$ cat src/rtl/cu_pkg.sv
// cu_pkg: shared constants for the ID/EX control unit.
//   - instruction mode encodings (MODE_*)
//   - data-processing opcode encodings (OP_*)
//   - ALU command encodings driven on exe_cmd (EXE_*)
//   - FSM state encoding for the memory-hold sequencer (state_t)
package cu_pkg;

  localparam logic [1:0] MODE_DP  = 2'b00;
  localparam logic [1:0] MODE_MEM = 2'b01;
  localparam logic [1:0] MODE_BR  = 2'b10;
  localparam logic [1:0] MODE_RSV = 2'b11;

  localparam logic [3:0] OP_AND = 4'b0000;
  localparam logic [3:0] OP_EOR = 4'b0001;
  localparam logic [3:0] OP_SUB = 4'b0010;
  localparam logic [3:0] OP_ADD = 4'b0100;
  localparam logic [3:0] OP_ADC = 4'b0101;
  localparam logic [3:0] OP_SBC = 4'b0110;
  localparam logic [3:0] OP_TST = 4'b1000;
  localparam logic [3:0] OP_CMP = 4'b1010;
  localparam logic [3:0] OP_ORR = 4'b1100;
  localparam logic [3:0] OP_MOV = 4'b1101;
  localparam logic [3:0] OP_MVN = 4'b1111;

  localparam logic [3:0] EXE_NOP = 4'b0000;
  localparam logic [3:0] EXE_MOV = 4'b0001;
  localparam logic [3:0] EXE_ADD = 4'b0010;
  localparam logic [3:0] EXE_ADC = 4'b0011;
  localparam logic [3:0] EXE_SUB = 4'b0100;
  localparam logic [3:0] EXE_SBC = 4'b0101;
  localparam logic [3:0] EXE_AND = 4'b0110;
  localparam logic [3:0] EXE_ORR = 4'b0111;
  localparam logic [3:0] EXE_EOR = 4'b1000;
  localparam logic [3:0] EXE_MVN = 4'b1001;
  localparam logic [3:0] EXE_ILL = 4'b1111;

  typedef enum logic {
    IDLE = 1'b0,
    WAIT = 1'b1
  } state_t;

endpackage

$ cat src/rtl/cu_decode.sv
// cu_decode: purely combinational decode of mode/opcode/s into control fields.
// Ports:
//   mode, opcode, s       in   instruction fields
//   exe_cmd               out  ALU command
//   mem_read, mem_write,
//   wb_en, b,
//   status_update         out  raw enables (not yet squashed by valid/cond)
//   illegal               out  undefined data-processing opcode or reserved mode
module cu_decode
  import cu_pkg::*;
(
  input  logic [1:0] mode,
  input  logic [3:0] opcode,
  input  logic       s,
  output logic [3:0] exe_cmd,
  output logic       mem_read,
  output logic       mem_write,
  output logic       wb_en,
  output logic       b,
  output logic       status_update,
  output logic       illegal
);

  always_comb begin
    exe_cmd       = EXE_NOP;
    mem_read      = 1'b0;
    mem_write     = 1'b0;
    wb_en         = 1'b0;
    b             = 1'b0;
    status_update = 1'b0;
    illegal       = 1'b0;
    case (mode)
      MODE_DP: begin
        wb_en = 1'b1;
        case (opcode)
          OP_MOV: exe_cmd = EXE_MOV;
          OP_MVN: exe_cmd = EXE_MVN;
          OP_ADD: exe_cmd = EXE_ADD;
          OP_ADC: exe_cmd = EXE_ADC;
          OP_SUB: exe_cmd = EXE_SUB;
          OP_SBC: exe_cmd = EXE_SBC;
          OP_AND: exe_cmd = EXE_AND;
          OP_ORR: exe_cmd = EXE_ORR;
          OP_EOR: exe_cmd = EXE_EOR;
          // Compare/test only update flags, never write back.
          OP_CMP: begin
            exe_cmd = EXE_SUB;
            wb_en   = 1'b0;
          end
          OP_TST: begin
            exe_cmd = EXE_AND;
            wb_en   = 1'b0;
          end
          default: begin
            exe_cmd = EXE_ILL;
            wb_en   = 1'b0;
            illegal = 1'b1;
          end
        endcase
        status_update = s & ~illegal;
      end
      MODE_MEM: begin
        exe_cmd   = EXE_ADD;
        mem_read  = s;
        mem_write = ~s;
        wb_en     = s;
      end
      MODE_BR: begin
        exe_cmd = EXE_NOP;
        b       = 1'b1;
      end
      default: begin
        exe_cmd = EXE_ILL;
        illegal = 1'b1;
      end
    endcase
  end

endmodule

$ cat src/rtl/control_unit_pipe.sv
// control_unit_pipe: registered ID/EX control unit.
// Decodes the instruction (via cu_decode), squashes enables for invalid,
// condition-failed or illegal instructions, and registers the result.
// Memory ops are held in the output register for MEM_WAIT extra cycles.
// Parameters:
//   MEM_WAIT  extra hold cycles for LDR/STR (0..15)
//   CNT_W     wait counter width, 2^CNT_W > MEM_WAIT
// Ports:
//   clk, rst                    clock, async active-high reset
//   valid_in, mode, opcode, s   instruction inputs
//   cond_pass                   condition check result
//   stall                       freeze output register and counter
//   flush                       load a bubble into the output register
//   exe_cmd, mem_read, mem_write, wb_en, b, status_update, illegal,
//   valid_out                   registered ID/EX control fields
//   busy                        high while holding a memory op (WAIT)
module control_unit_pipe
  import cu_pkg::*;
#(
  parameter int unsigned MEM_WAIT = 0,
  parameter int unsigned CNT_W    = 4
) (
  input  logic       clk,
  input  logic       rst,
  input  logic       valid_in,
  input  logic [1:0] mode,
  input  logic [3:0] opcode,
  input  logic       s,
  input  logic       cond_pass,
  input  logic       stall,
  input  logic       flush,
  output logic [3:0] exe_cmd,
  output logic       mem_read,
  output logic       mem_write,
  output logic       wb_en,
  output logic       b,
  output logic       status_update,
  output logic       illegal,
  output logic       valid_out,
  output logic       busy
);

  logic [3:0] dec_exe_cmd;
  logic       dec_mem_read;
  logic       dec_mem_write;
  logic       dec_wb_en;
  logic       dec_b;
  logic       dec_status_update;
  logic       dec_illegal;

  cu_decode u_decode (
    .mode          (mode),
    .opcode        (opcode),
    .s             (s),
    .exe_cmd       (dec_exe_cmd),
    .mem_read      (dec_mem_read),
    .mem_write     (dec_mem_write),
    .wb_en         (dec_wb_en),
    .b             (dec_b),
    .status_update (dec_status_update),
    .illegal       (dec_illegal)
  );

  state_t           state;
  logic [CNT_W-1:0] cnt;

  logic live;
  logic en_ok;
  logic mem_op;

  // A live instruction still reaches the output when illegal (so the trap
  // logic sees it), but with every enable forced off.
  assign live   = valid_in & cond_pass;
  assign en_ok  = live & ~dec_illegal;
  assign mem_op = en_ok & (dec_mem_read | dec_mem_write);

  assign busy = (state == WAIT);

  always_ff @(posedge clk or posedge rst) begin
    if (rst) begin
      state         <= IDLE;
      cnt           <= '0;
      exe_cmd       <= '0;
      mem_read      <= 1'b0;
      mem_write     <= 1'b0;
      wb_en         <= 1'b0;
      b             <= 1'b0;
      status_update <= 1'b0;
      illegal       <= 1'b0;
      valid_out     <= 1'b0;
    end else if (flush) begin
      state         <= IDLE;
      cnt           <= '0;
      exe_cmd       <= '0;
      mem_read      <= 1'b0;
      mem_write     <= 1'b0;
      wb_en         <= 1'b0;
      b             <= 1'b0;
      status_update <= 1'b0;
      illegal       <= 1'b0;
      valid_out     <= 1'b0;
    end else if (!stall) begin
      case (state)
        IDLE: begin
          exe_cmd       <= dec_exe_cmd;
          mem_read      <= dec_mem_read & en_ok;
          mem_write     <= dec_mem_write & en_ok;
          wb_en         <= dec_wb_en & en_ok;
          b             <= dec_b & en_ok;
          status_update <= dec_status_update & en_ok;
          illegal       <= dec_illegal & live;
          valid_out     <= live;
          if ((MEM_WAIT != 0) && mem_op) begin
            state <= WAIT;
            cnt   <= CNT_W'(MEM_WAIT);
          end
        end
        WAIT: begin
          // Output register holds; leave once the cnt==1 cycle is consumed.
          if (cnt == CNT_W'(1)) begin
            state <= IDLE;
            cnt   <= '0;
          end else begin
            cnt <= cnt - CNT_W'(1);
          end
        end
        default: begin
          state <= IDLE;
          cnt   <= '0;
        end
      endcase
    end
  end

endmodule

$ cat config.mk
export PLATFORM = asap7
export DESIGN_NAME = control_unit_pipe
export DESIGN_NICKNAME = d
export VERILOG_FILES = /design/src/rtl/cu_pkg.sv /design/src/rtl/cu_decode.sv /design/src/rtl/control_unit_pipe.sv
export SDC_FILE = /design/constraint.sdc
export NUM_CORES = 1
export LEC_CHECK = 0
export ABC_AREA = 0
export BUFFER_PORTS_ARGS = -buffer_cell BUFx2_ASAP7_75t_R
export CORE_UTILIZATION = 50
export CORNER = BC
export DETAILED_ROUTE_END_ITERATION = 10
export HOLD_SLACK_MARGIN = 6.0
export PLACE_DENSITY_LB_ADDON = 0.05
export SYNTH_ARGS = -nofsm -noshare
export SYNTH_HDL_FRONTEND = slang
export SYNTH_SLANG_ARGS = --single-unit
export TNS_END_PERCENT = 100
$ cat constraint.sdc
# times in ps, capacitances in fF
create_clock -name clk -period 192 [get_ports clk]
set_input_delay 48 -clock clk [delete_from_list [all_inputs] [get_ports clk]]
set_output_delay 48 -clock clk [all_outputs]
set_load 1 [all_outputs]
# Word level (Yosys, flattened, before mapping)
# Index checks and enable logic that the tools add are counted.
classes:
  n_addsub: 1
  eq_ne: 15
  muxes: 43
  bitwise_logic: 12
  reduce_logical: 10
ops:
  columns: ["cell", "count"]
  rows:
  - ["4-bit case mux with 9 select lines", 1]
  - ["1-bit two-way mux", 32]
  - ["4-bit two-way mux", 7]
  - ["4-bit equality test (second input constant)", 5]
  - ["4-bit by 3-bit equality test with 1-bit output (second input constant)", 3]
  - ["4-bit case mux with 3 select lines", 1]
  - ["11-bit OR reduction", 1]
  - ["1-bit bitwise AND", 9]
  - ["9-bit OR reduction", 1]
  - ["4-bit by 1-bit equality test with 1-bit output (second input constant)", 2]
  - ["2-bit OR reduction", 3]
  - ["4-bit by 2-bit equality test with 1-bit output (second input constant)", 1]
  - ["4-bit zero test", 1]
  - ["1-bit case mux with 2 select lines", 2]
  - ["2-bit AND reduction", 2]
  - ["4-bit by 1-bit subtractor with 4-bit output (second input constant)", 1]
  - ["1-bit NOT", 3]
  - ["2-bit by 1-bit equality test with 1-bit output (second input constant)", 1]
  - ["2-bit equality test (second input constant)", 1]
  - ["2-bit zero test", 1]
  - ["2-bit by 1-bit != test with 1-bit output (second input constant)", 1]
  - ["2-bit != test (second input constant)", 1]
  - ["2-bit nonzero test", 1]
totals:
  register_bits: 16
  inputBits: 13
  out_inout_bits: 12
  word_cells: 91

# Depth between registers and ports, before layout
# Gate-level depths: netlist of run 1.
logic_depth:
  word_depth: 11
  mapped_depth: 6

# Modules after synthesis
# Synthesis of run 1 repeated with hierarchy kept, for this count alone.
hier_totals:
  cells_unflattened: 115
  hier_area_um2: 14.872
modules_own_cells:
  columns: ["module", "n_inst", "cells_per_inst", "area_each_um2"]
  rows:
  - ["control_unit_pipe", 1, 74, 11.110]
  - ["cu_decode", 1, 41, 3.762]

# Worst setup path before layout of run 1
# OpenSTA, ideal clock, no wires.
synth_path:
  path_kind: "register to register"
  from: "reg state (netlist: busy)"
  to: "reg cnt[3]"
  setup_time_ps: 14.6
  arrival_ps: 138.0
  required_time_ps: 177.4
  path_slack_ps: 39.4
  path_stages_with_launch: 6
  path_cell_list: "DFFASRHQNx1 NOR2x1 AND3x1 AND2x2 XNOR2x1 AND2x2"
synth_via:
  elab_chain_cells: 2
synth_lines:
  columns: ["item", "line", "source"]
  rows:
  - ["from (decl)", "control_unit_pipe.sv:64", "state_t state;"]
  - ["from (signal assigned)", "control_unit_pipe.sv:81", "state <= IDLE;"]
  - ["from (signal assigned)", "control_unit_pipe.sv:92", "state <= IDLE;"]
  - ["from (signal assigned)", "control_unit_pipe.sv:114", "state <= WAIT;"]
  - ["2-bit nonzero test (no source line)", null, null]
  - ["2-bit AND reduction (no source line)", null, null]
  - ["to (signal assigned)", "control_unit_pipe.sv:115", "cnt <= CNT_W'(MEM_WAIT);"]
  - ["to (signal assigned)", "control_unit_pipe.sv:124", "cnt <= cnt - CNT_W'(1);"]
  - ["to (decl)", "control_unit_pipe.sv:65", "logic [CNT_W-1:0] cnt;"]
# Every way passes these cells.
# A chain may end at the register's enable or synchronous reset.

# Worst setup path in the final report of run 1
layout_path:
  from: "reg state (netlist: busy)"
  to: "out busy"
layout_rtl:
  columns: ["item", "line", "source"]
  rows:
  - ["to (decl)", "control_unit_pipe.sv:40", "output logic busy"]
# No word-level cell between the ends.

==> results of run 1 <==
-- routing by layer --
layer	track usage (%)	vias to the layer above
M5	3.072	0
M2	14.07	532
M3	11.45	57
M1	-	391
M6	0	0
M4	2.504	16
M7	0	-
-- synthesized netlist by cell type, types with 2 or more instances --
master                   count  area [µm²]
INVx1_ASAP7_75t_R           22      0.9623
DFFASRHQNx1_ASAP7_75t_R     16       6.065
AO21x1_ASAP7_75t_R           8      0.6998
OA21x2_ASAP7_75t_R           7      0.7144
AO32x1_ASAP7_75t_R           6      0.6998
AND3x1_ASAP7_75t_R           5      0.4374
AND2x2_ASAP7_75t_R           4      0.3499
NOR2x1_ASAP7_75t_R           4      0.3499
AO221x1_ASAP7_75t_R          3      0.4374
OR3x1_ASAP7_75t_R            3      0.2624
NAND2x1_ASAP7_75t_R          2      0.1750
-- critical path, delay by kind of cell, from the launching register on --
family | cells | cell delay [ps]
buffers and inverters | 2 | 29
flip-flops | 1 | 54
-- path summary, 6_finish.rpt --
kind | start | end | slack, ps | cells after the start
min in group asynchronous | rst | cnt[2]$_DFFE_PP0P_ | 35 | 2
setup reg to reg | busy$_DFFE_PP0P_ | cnt[3]$_DFFE_PP0P_ | 30 | 5
hold reg to reg | b$_DFFE_PP0P_ | b$_DFFE_PP0P_ | 46 | 2
hold / removal | flush | busy$_DFFE_PP0P_ | 30 | 3
setup / recovery | busy$_DFFE_PP0P_ | busy | 29 | 2
max in group asynchronous | rst | exe_cmd[0]$_DFFE_PP0P_ | 140 | 2
-- through the flow --
step	area (µm²)	total power, mW	hold WS (ps)
finish	16.74	0.2048	30.20
global route	16.74	0.2126	28.55
CTS	16.74	0.2064	29.41
detailed placement	16.34	0.1242	46.55
global placement	16.34	0.1237	46.45
floorplan	13.76	0.1099	47.67
-- power breakdown --
group	switching [mW]	internal, mW
Sequential	0.000833	0.0756
Combinational	0.0260	0.0195
Clock	0.0384	0.0444
Total	0.0653	0.140
-- placed cells by master (no fill, tap or decap) --
| cell | Yosys | final |
|---|---|---|
| AND2x2_ASAP7_75t_R | 4 | 4 |
| INVx4_ASAP7_75t_R | 1 | 1 |
| OA21x2_ASAP7_75t_R | 7 | 7 |
| XNOR2x2_ASAP7_75t_R | 1 | 1 |
| OAI21x1_ASAP7_75t_R | 1 | 1 |
| XNOR2x1_ASAP7_75t_R | 1 | 1 |
| AND5x1_ASAP7_75t_R | 1 | 1 |
| AND3x2_ASAP7_75t_R | 1 | 1 |
| INVx1_ASAP7_75t_R | 22 | 22 |
| NAND2x1_ASAP7_75t_R | 2 | 2 |
| NOR2x1_ASAP7_75t_R | 4 | 4 |
| BUFx2_ASAP7_75t_R | 1 | 27 |
| MAJx2_ASAP7_75t_R | 1 | 1 |
| DFFASRHQNx1_ASAP7_75t_R | 16 | 16 |
| OR2x2_ASAP7_75t_R | 1 | 1 |
| AND3x1_ASAP7_75t_R | 5 | 5 |
| AO22x1_ASAP7_75t_R | 1 | 1 |
| AOI21x1_ASAP7_75t_R | 1 | 1 |
| AO22x2_ASAP7_75t_R | 1 | 1 |
| OR3x1_ASAP7_75t_R | 3 | 3 |
| AO221x1_ASAP7_75t_R | 3 | 3 |
| AND2x4_ASAP7_75t_R | 1 | 1 |
| INVx2_ASAP7_75t_R | 1 | 1 |
| AO32x1_ASAP7_75t_R | 6 | 6 |
| BUFx8_ASAP7_75t_R | 0 | 1 |
| OA211x2_ASAP7_75t_R | 1 | 1 |
| TIEHIx1_ASAP7_75t_R | 1 | 16 |
| AO21x1_ASAP7_75t_R | 8 | 8 |
-- registers in the layout, indices dropped and copies added (netlist names) --
signal	flops
mem_write	1
status_update	1
wb_en	1
illegal	1
busy	1
mem_read	1
cnt	4
exe_cmd	4
valid_out	1
b	1
-- layout make-up --
type                       count  share of cell area, %
timing repair buffer          24                  10.45
multi-input combinational     54                  33.89
clock buffer                   4                  2.352
tap                           36                  6.272
inverter                      24                  6.620
tie                           16                  4.181
sequential                    16                  36.24
-- logic make-up after synthesis --
group	count (synthesis)	synth area share [%]
flops	16	46.27
other cells	1	0.3337
buf+inv	26	10.12
xor+xnor	2	2.558
compound gates	29	24.25
simple gates	22	15.46
fa+ha+maj	1	1.001
==> reports/qor.tcl, run 1 <==
set qor(run_status) {finished clean}
set qor(detailedPlacementHpwl_um) 200.9
set qor(final-hold-violation-count) 0
set qor(finalSetupViolations) 0
set qor(synth_flop_cell) {DFFASRHQNx1_ASAP7_75t_R}
set qor(die_width_um) 7.120
set qor(final-max-slew-violation-count) 0
set qor(clk_path_buf_depth) 2
set qor(diodes) 0
set qor(netlist_cell_types) 28
set qor(fin_crit_ps) 162.9
set qor(drc) 0
set qor(max_freq_ghz) 6.138
set qor(multi_input_comb_area_um2) 5.672
set qor(num-fill-cells) 139
set qor(final.setup_skew_ps) 2.654
set qor(placedCellCount) 170
set qor(dp_slack_ps) 24.14
set qor(critPathMaxStageDelay_ps) 54
set qor(initial_core_util_pct) 53.13
set qor(h_tree_levels) 1
set qor(worst_ep_required_time_ps) 144
set qor(drive_gt1_share_pct) 34.78
set qor(critical_path.startpoint_type) {flip-flop}
set qor(core_region_area_um2) 24.67
set qor(grt_first_pass_wirelength_um) 407
set qor(area_growth_syn_to_layout_pct) 27.70
set qor(ant_nets) 0
set qor(detail_route.vias_per_cell) 5.724
set qor(wl_m3_um) 108
set qor(uppermost_signal_routing_layer_after_detailed_routing) {M5}
set qor(clock-root-buffer) {BUFx2_ASAP7_75t_R}
set qor(post_drt_wl_per_cell_um) 1.368
set qor(drt-pass1-iter-count) 2
set qor(num-nets-final) 152
set qor(grt_start_max_net_pins) 17
set qor(slowest_stage) {DFFASRHQNx1_ASAP7_75t_R}
set qor(wl_m2_um) 95
set qor(ys_async_sr_fraction_pct) 100.0
set qor(synthesis.area_um2) 13.11
set qor(cts_setup_buffers) 0
set qor(worst_setup_path_end_kind) {output pin}
set qor(floorplan.rows) 18
set qor(cts_repair_resize_count) 0
set qor(cts_tree) {done}
set qor(clkTransAtPathRegs_ps) 21
set qor(numCtsBuffers) 3
set qor(clock_sink_count) 16
set qor(groute.usage.overall_pct) 6.294
set qor(ys_seq_elements) 16
set qor(ir_drop_uv) 5643
set qor(finalCritPeriodShare_pct) 84.85
set qor(ff_latch_area_um2) 6.065
set qor(syn-instance-count) 97
set qor(postRouteWirelength_um) 238
set qor(rsz_0062_raised_after_global_routing) {false}
set qor(worst_slack_ps) 29.09
set qor(drv_cap) 0
set qor(via_count_of_the_first_global_routing_pass) 940
set qor(fp.dieArea_um2) 50.69
set qor(timing.setup.tns_ps) 0
set qor(timing.setup.critical_path_class) {reg2out}
set qor(cells_along_the_critical_path) {INVx1 > BUFx2}
set qor(grt_remaining_overflow) 0
set qor(count_of_buffers_inserted_at_the_top_level_ports) 24
set qor(worstSkewPairLatency_ps) 32
set qor(critPathMaxFanout) 4
set qor(finish.cell_count_without_fillers) 174
set qor(syn-mean-instance-area_um2) 0.1351
set qor(layout.core_utilization_pct) 67.85
set qor(hold_buffers) 0
set qor(max_slew.worst_pin.slew_ps) 95.20
set qor(num_vias) 996
set qor(worst_ep_arrival_time_ps) 115
set qor(dr.first_iter.drc_count) 45
set qor(die_h_um) 7.120
set qor(maxSlewHeadroom_pct) 70.25
set qor(yosysWarningCount) 1
set qor(timing.hold.worst.class) {in2reg}
set qor(synth-seq-area-share_pct) 46.27
set qor(route.m4.wl_um) 20
set qor(static-leakage-power_nw) 7.668
set qor(io_pins) 25
set qor(gpl.final_weighted_congestion) 0.4906
set qor(p_per_area_nw_per_um2) 12240
Power figures use the tool's default switching activity.
==> run 2, diff against run 1 <==
CORE_UTILIZATION = 48   (was 50)
clock period = 137 ps   (was 192 ps; I/O delays follow)
==> run 2 against run 1 <==
  * The run now ends with negative setup slack unresolved
  * Sequential power increased by 40%
  * Non-clock buffer count increased by 14
  * Critical endpoint is now cnt[3]$_DFFE_PP0P_
  * Clock power is 2% lower
  * Clock skew fell by 0.30 ps
  * Register-to-register slack got worse by 42 ps
  * Flip-flop and latch count unchanged
  * Combinational power up 60%
  * Clock-buffer cell count is 1 lower
  * Global-route usage decreased by 0.39 points
  * Power up 28%
  * Final cell count rose by 8.6%
  * Die area grew 3.0%
==> reports/qor.tcl, run 2 (same netlist as run 1, synthesis figures left out) <==
set qor(run_status) {finished, violations left}
set qor(violated_checks) {negative setup slack}
set qor(static-leakage-power_nw) 8.990 ;# +17%
set qor(drive_gt1_share_pct) 41.06 ;# +6.3 points
set qor(diodes) 0 ;# unchanged
set qor(timing.hold.worst.class) {in2reg}
set qor(die_width_um) 7.225 ;# +1.5%
set qor(grt_remaining_overflow) 0 ;# unchanged
set qor(io_pins) 25 ;# unchanged
set qor(initial_core_util_pct) 49.29 ;# -3.8 points
set qor(num-nets-final) 166 ;# +9.2%
set qor(clkTransAtPathRegs_ps) 19 ;# about the same
set qor(floorplan.rows) 19 ;# +1
set qor(final.setup_skew_ps) 2.357 ;# -0.2972 ps
set qor(clk_path_buf_depth) 2 ;# unchanged
set qor(h_tree_levels) 1 ;# unchanged
set qor(reg2reg_depth) 5 ;# unchanged
set qor(drv_cap) 0 ;# unchanged
set qor(ir_drop_uv) 7452 ;# +32%
set qor(num-fill-cells) 154 ;# +11%
set qor(clock-root-buffer) {BUFx2_ASAP7_75t_R}
set qor(fin_crit_ps) 148.9
set qor(power_frac_comb_pct) 27.9 ;# +5.7 points
set qor(min_path_cells) 3 ;# unchanged
set qor(final-hold-violation-count) 0 ;# unchanged
set qor(core_region_area_um2) 26.59 ;# +7.8%
set qor(postRouteWirelength_um) 249 ;# +4.6%
set qor(finish.cell_count_without_fillers) 189 ;# +8.6%
set qor(clock_power_share_pct) 31.1 ;# -9.3 points
set qor(detailedPlacementHpwl_um) 205.3 ;# +2.2%
set qor(finalCritPeriodShare_pct) 108.7
set qor(fp.dieArea_um2) 52.20 ;# +3.0%
set qor(critPathMaxFanout) 4 ;# unchanged
set qor(timing.setup.critical_path_class) {reg2reg}
set qor(max_slew.worst_pin.slew_ps) 95.33 ;# +0.1286 ps
set qor(detail_route.vias_per_cell) 5.439 ;# -5.0%
set qor(maxSlewHeadroom_pct) 70.21 ;# about the same
set qor(grt_first_pass_wirelength_um) 388 ;# -4.7%
set qor(count_of_buffers_inserted_at_the_top_level_ports) 24 ;# unchanged
set qor(rsz_0062_raised_after_global_routing) {true}
set qor(hold_buffers) 0 ;# unchanged
set qor(drc) 0 ;# unchanged
set qor(drt-pass1-iter-count) 2 ;# unchanged
set qor(post_drt_wl_per_cell_um) 1.317 ;# -3.7%
set qor(worstSkewPairLatency_ps) 31 ;# about the same
set qor(worst_slack_ps) -11.94 ;# -41.03 ps
set qor(area_growth_syn_to_layout_pct) 37.71
set qor(die_h_um) 7.225 ;# +1.5%
set qor(worst_setup_path_end_kind) {flip-flop}
set qor(layout.cells.most_common_list) {BUFx2_ASAP7_75t_R, INVx1_ASAP7_75t_R, DFFASRHQNx1_ASAP7_75t_R, TIEHIx1_ASAP7_75t_R, BUFx3_ASAP7_75t_R}
set qor(placedCellCount) 184 ;# +8.2%
set qor(biggestRegsByFlops) {cnt: 4 flops, exe_cmd: 4 flops}
set qor(ant_nets) 0 ;# unchanged
set qor(cellInternalPower_mw) 0.1710 ;# +23%
set qor(finalSetupViolations) 12 ;# +12
set qor(via_count_of_the_first_global_routing_pass) 966 ;# +2.8%
set qor(grt_start_max_net_pins) 17 ;# unchanged
set qor(worst_ep_required_time_ps) 158 ;# +14 ps
set qor(power_switching_mw) 0.09038 ;# +38%
set qor(numCtsBuffers) 3 ;# unchanged
set qor(share_seq_of_total_power_pct) 41.1 ;# +3.8 points
set qor(p_per_area_nw_per_um2) 14480 ;# +18%
set qor(max_freq_ghz) 6.714
set qor(final-max-slew-violation-count) 0 ;# unchanged
set qor(clock_sink_count) 16 ;# unchanged
set qor(worst_ep_arrival_time_ps) 170 ;# +55 ps
set qor(cts_tree) {done}
set qor(critical_path.startpoint_type) {flip-flop}
set qor(worst_hold_slack_ps) 17.07 ;# -13.13 ps
set qor(num_vias) 1028 ;# +3.2%
set qor(groute.usage.overall_pct) 5.901 ;# -0.39 points
set qor(power_switching_share_pct) 34.58 ;# +2.7 points
set qor(dr.first_iter.drc_count) 9 ;# -80%
set qor(total_power_after_layout_mw) 0.2614 ;# +28%
set qor(leading_cell_type_in_the_layout_fill_and_taps_excluded) {BUFx2_ASAP7_75t_R}
set qor(layout.core_utilization_pct) 67.87 ;# about the same
set qor(gpl.final_weighted_congestion) 0.4997 ;# +1.9%
==> run 2: worst paths after layout <==
| path | start | endpoint | slack (ps) |
|---|---|---|---|
| setup / recovery | busy$_DFFE_PP0P_ | cnt[3]$_DFFE_PP0P_ | -12 |
| hold / removal | flush | busy$_DFFE_PP0P_ | 17 |
| setup reg to reg | busy$_DFFE_PP0P_ | cnt[3]$_DFFE_PP0P_ | -12 |
| hold reg to reg | mem_write$_DFFE_PP0P_ | mem_write$_DFFE_PP0P_ | 46 |
| max in group asynchronous | rst | wb_en$_DFFE_PP0P_ | 98 |
| min in group asynchronous | rst | cnt[1]$_DFFE_PP0P_ | 22 |
==> run 2: worst max-delay path, cell delays in order, from the launching register on <==
cell                     delay (ps)
DFFASRHQNx1_ASAP7_75t_R          53
NOR2x1_ASAP7_75t_R               14
AND3x2_ASAP7_75t_R               25
AND2x4_ASAP7_75t_R               16
XNOR2x1_ASAP7_75t_R              15
AND2x2_ASAP7_75t_R               15
==> run 2: area by class of cell <==
cell class,count,area [µm²],area share (%)
flip-flops and latches,16,6.065,33.60
multi-input cells,54,5.745,31.83
repair buffers,38,3.106,17.21
inverters,24,1.108,6.139
well taps,38,1.108,6.139
tie cells,16,0.6998,3.877
clock buffers,3,0.2187,1.212
==> run 2: routing by layer <==
metal / wire length (µm) / track usage [%] / share of wire (%)
M2: 92 / 12.48 / 37
M3: 121 / 11.67 / 49
M4: 21 / 2.031 / 8.4
M5: 14 / 2.907 / 5.6
M6: 0 / 0 / 0
M7: 0 / 0 / 0
==> run 2: power groups by stage <==
stage          sequential, mW  clock (mW)  combinational [mW]
2_1_floorplan           0.110           0              0.0436
5_1_grt                 0.107      0.0864              0.0765
3_3_place_gp            0.111           0              0.0725
4_1_cts                 0.107      0.0826              0.0732
6_report                0.107      0.0812              0.0729
3_5_place_dp            0.111           0              0.0732
==> run 2: repair_timing <==
item | CTS | global route
gates resized for setup | 1 | 2
setup endpoints to repair | 12 | 12
setup buffers | 1 | 1
pin swaps | 2 | 1
==> run 2: stage by stage <==
| step | cell area (µm²) | setup slack, ps | TNS (ps) |
|---|---|---|---|
| after floorplan | 13.76 | -14.44 | -19.01 |
| after global placement | 17.57 | -11.46 | -74.71 |
| after detailed placement | 17.57 | -13.48 | -85.76 |
| after CTS | 17.89 | -14.41 | -81.35 |
| after global routing | 18.05 | -14.03 | -109.1 |
| final | 18.05 | -11.94 | -85.54 |
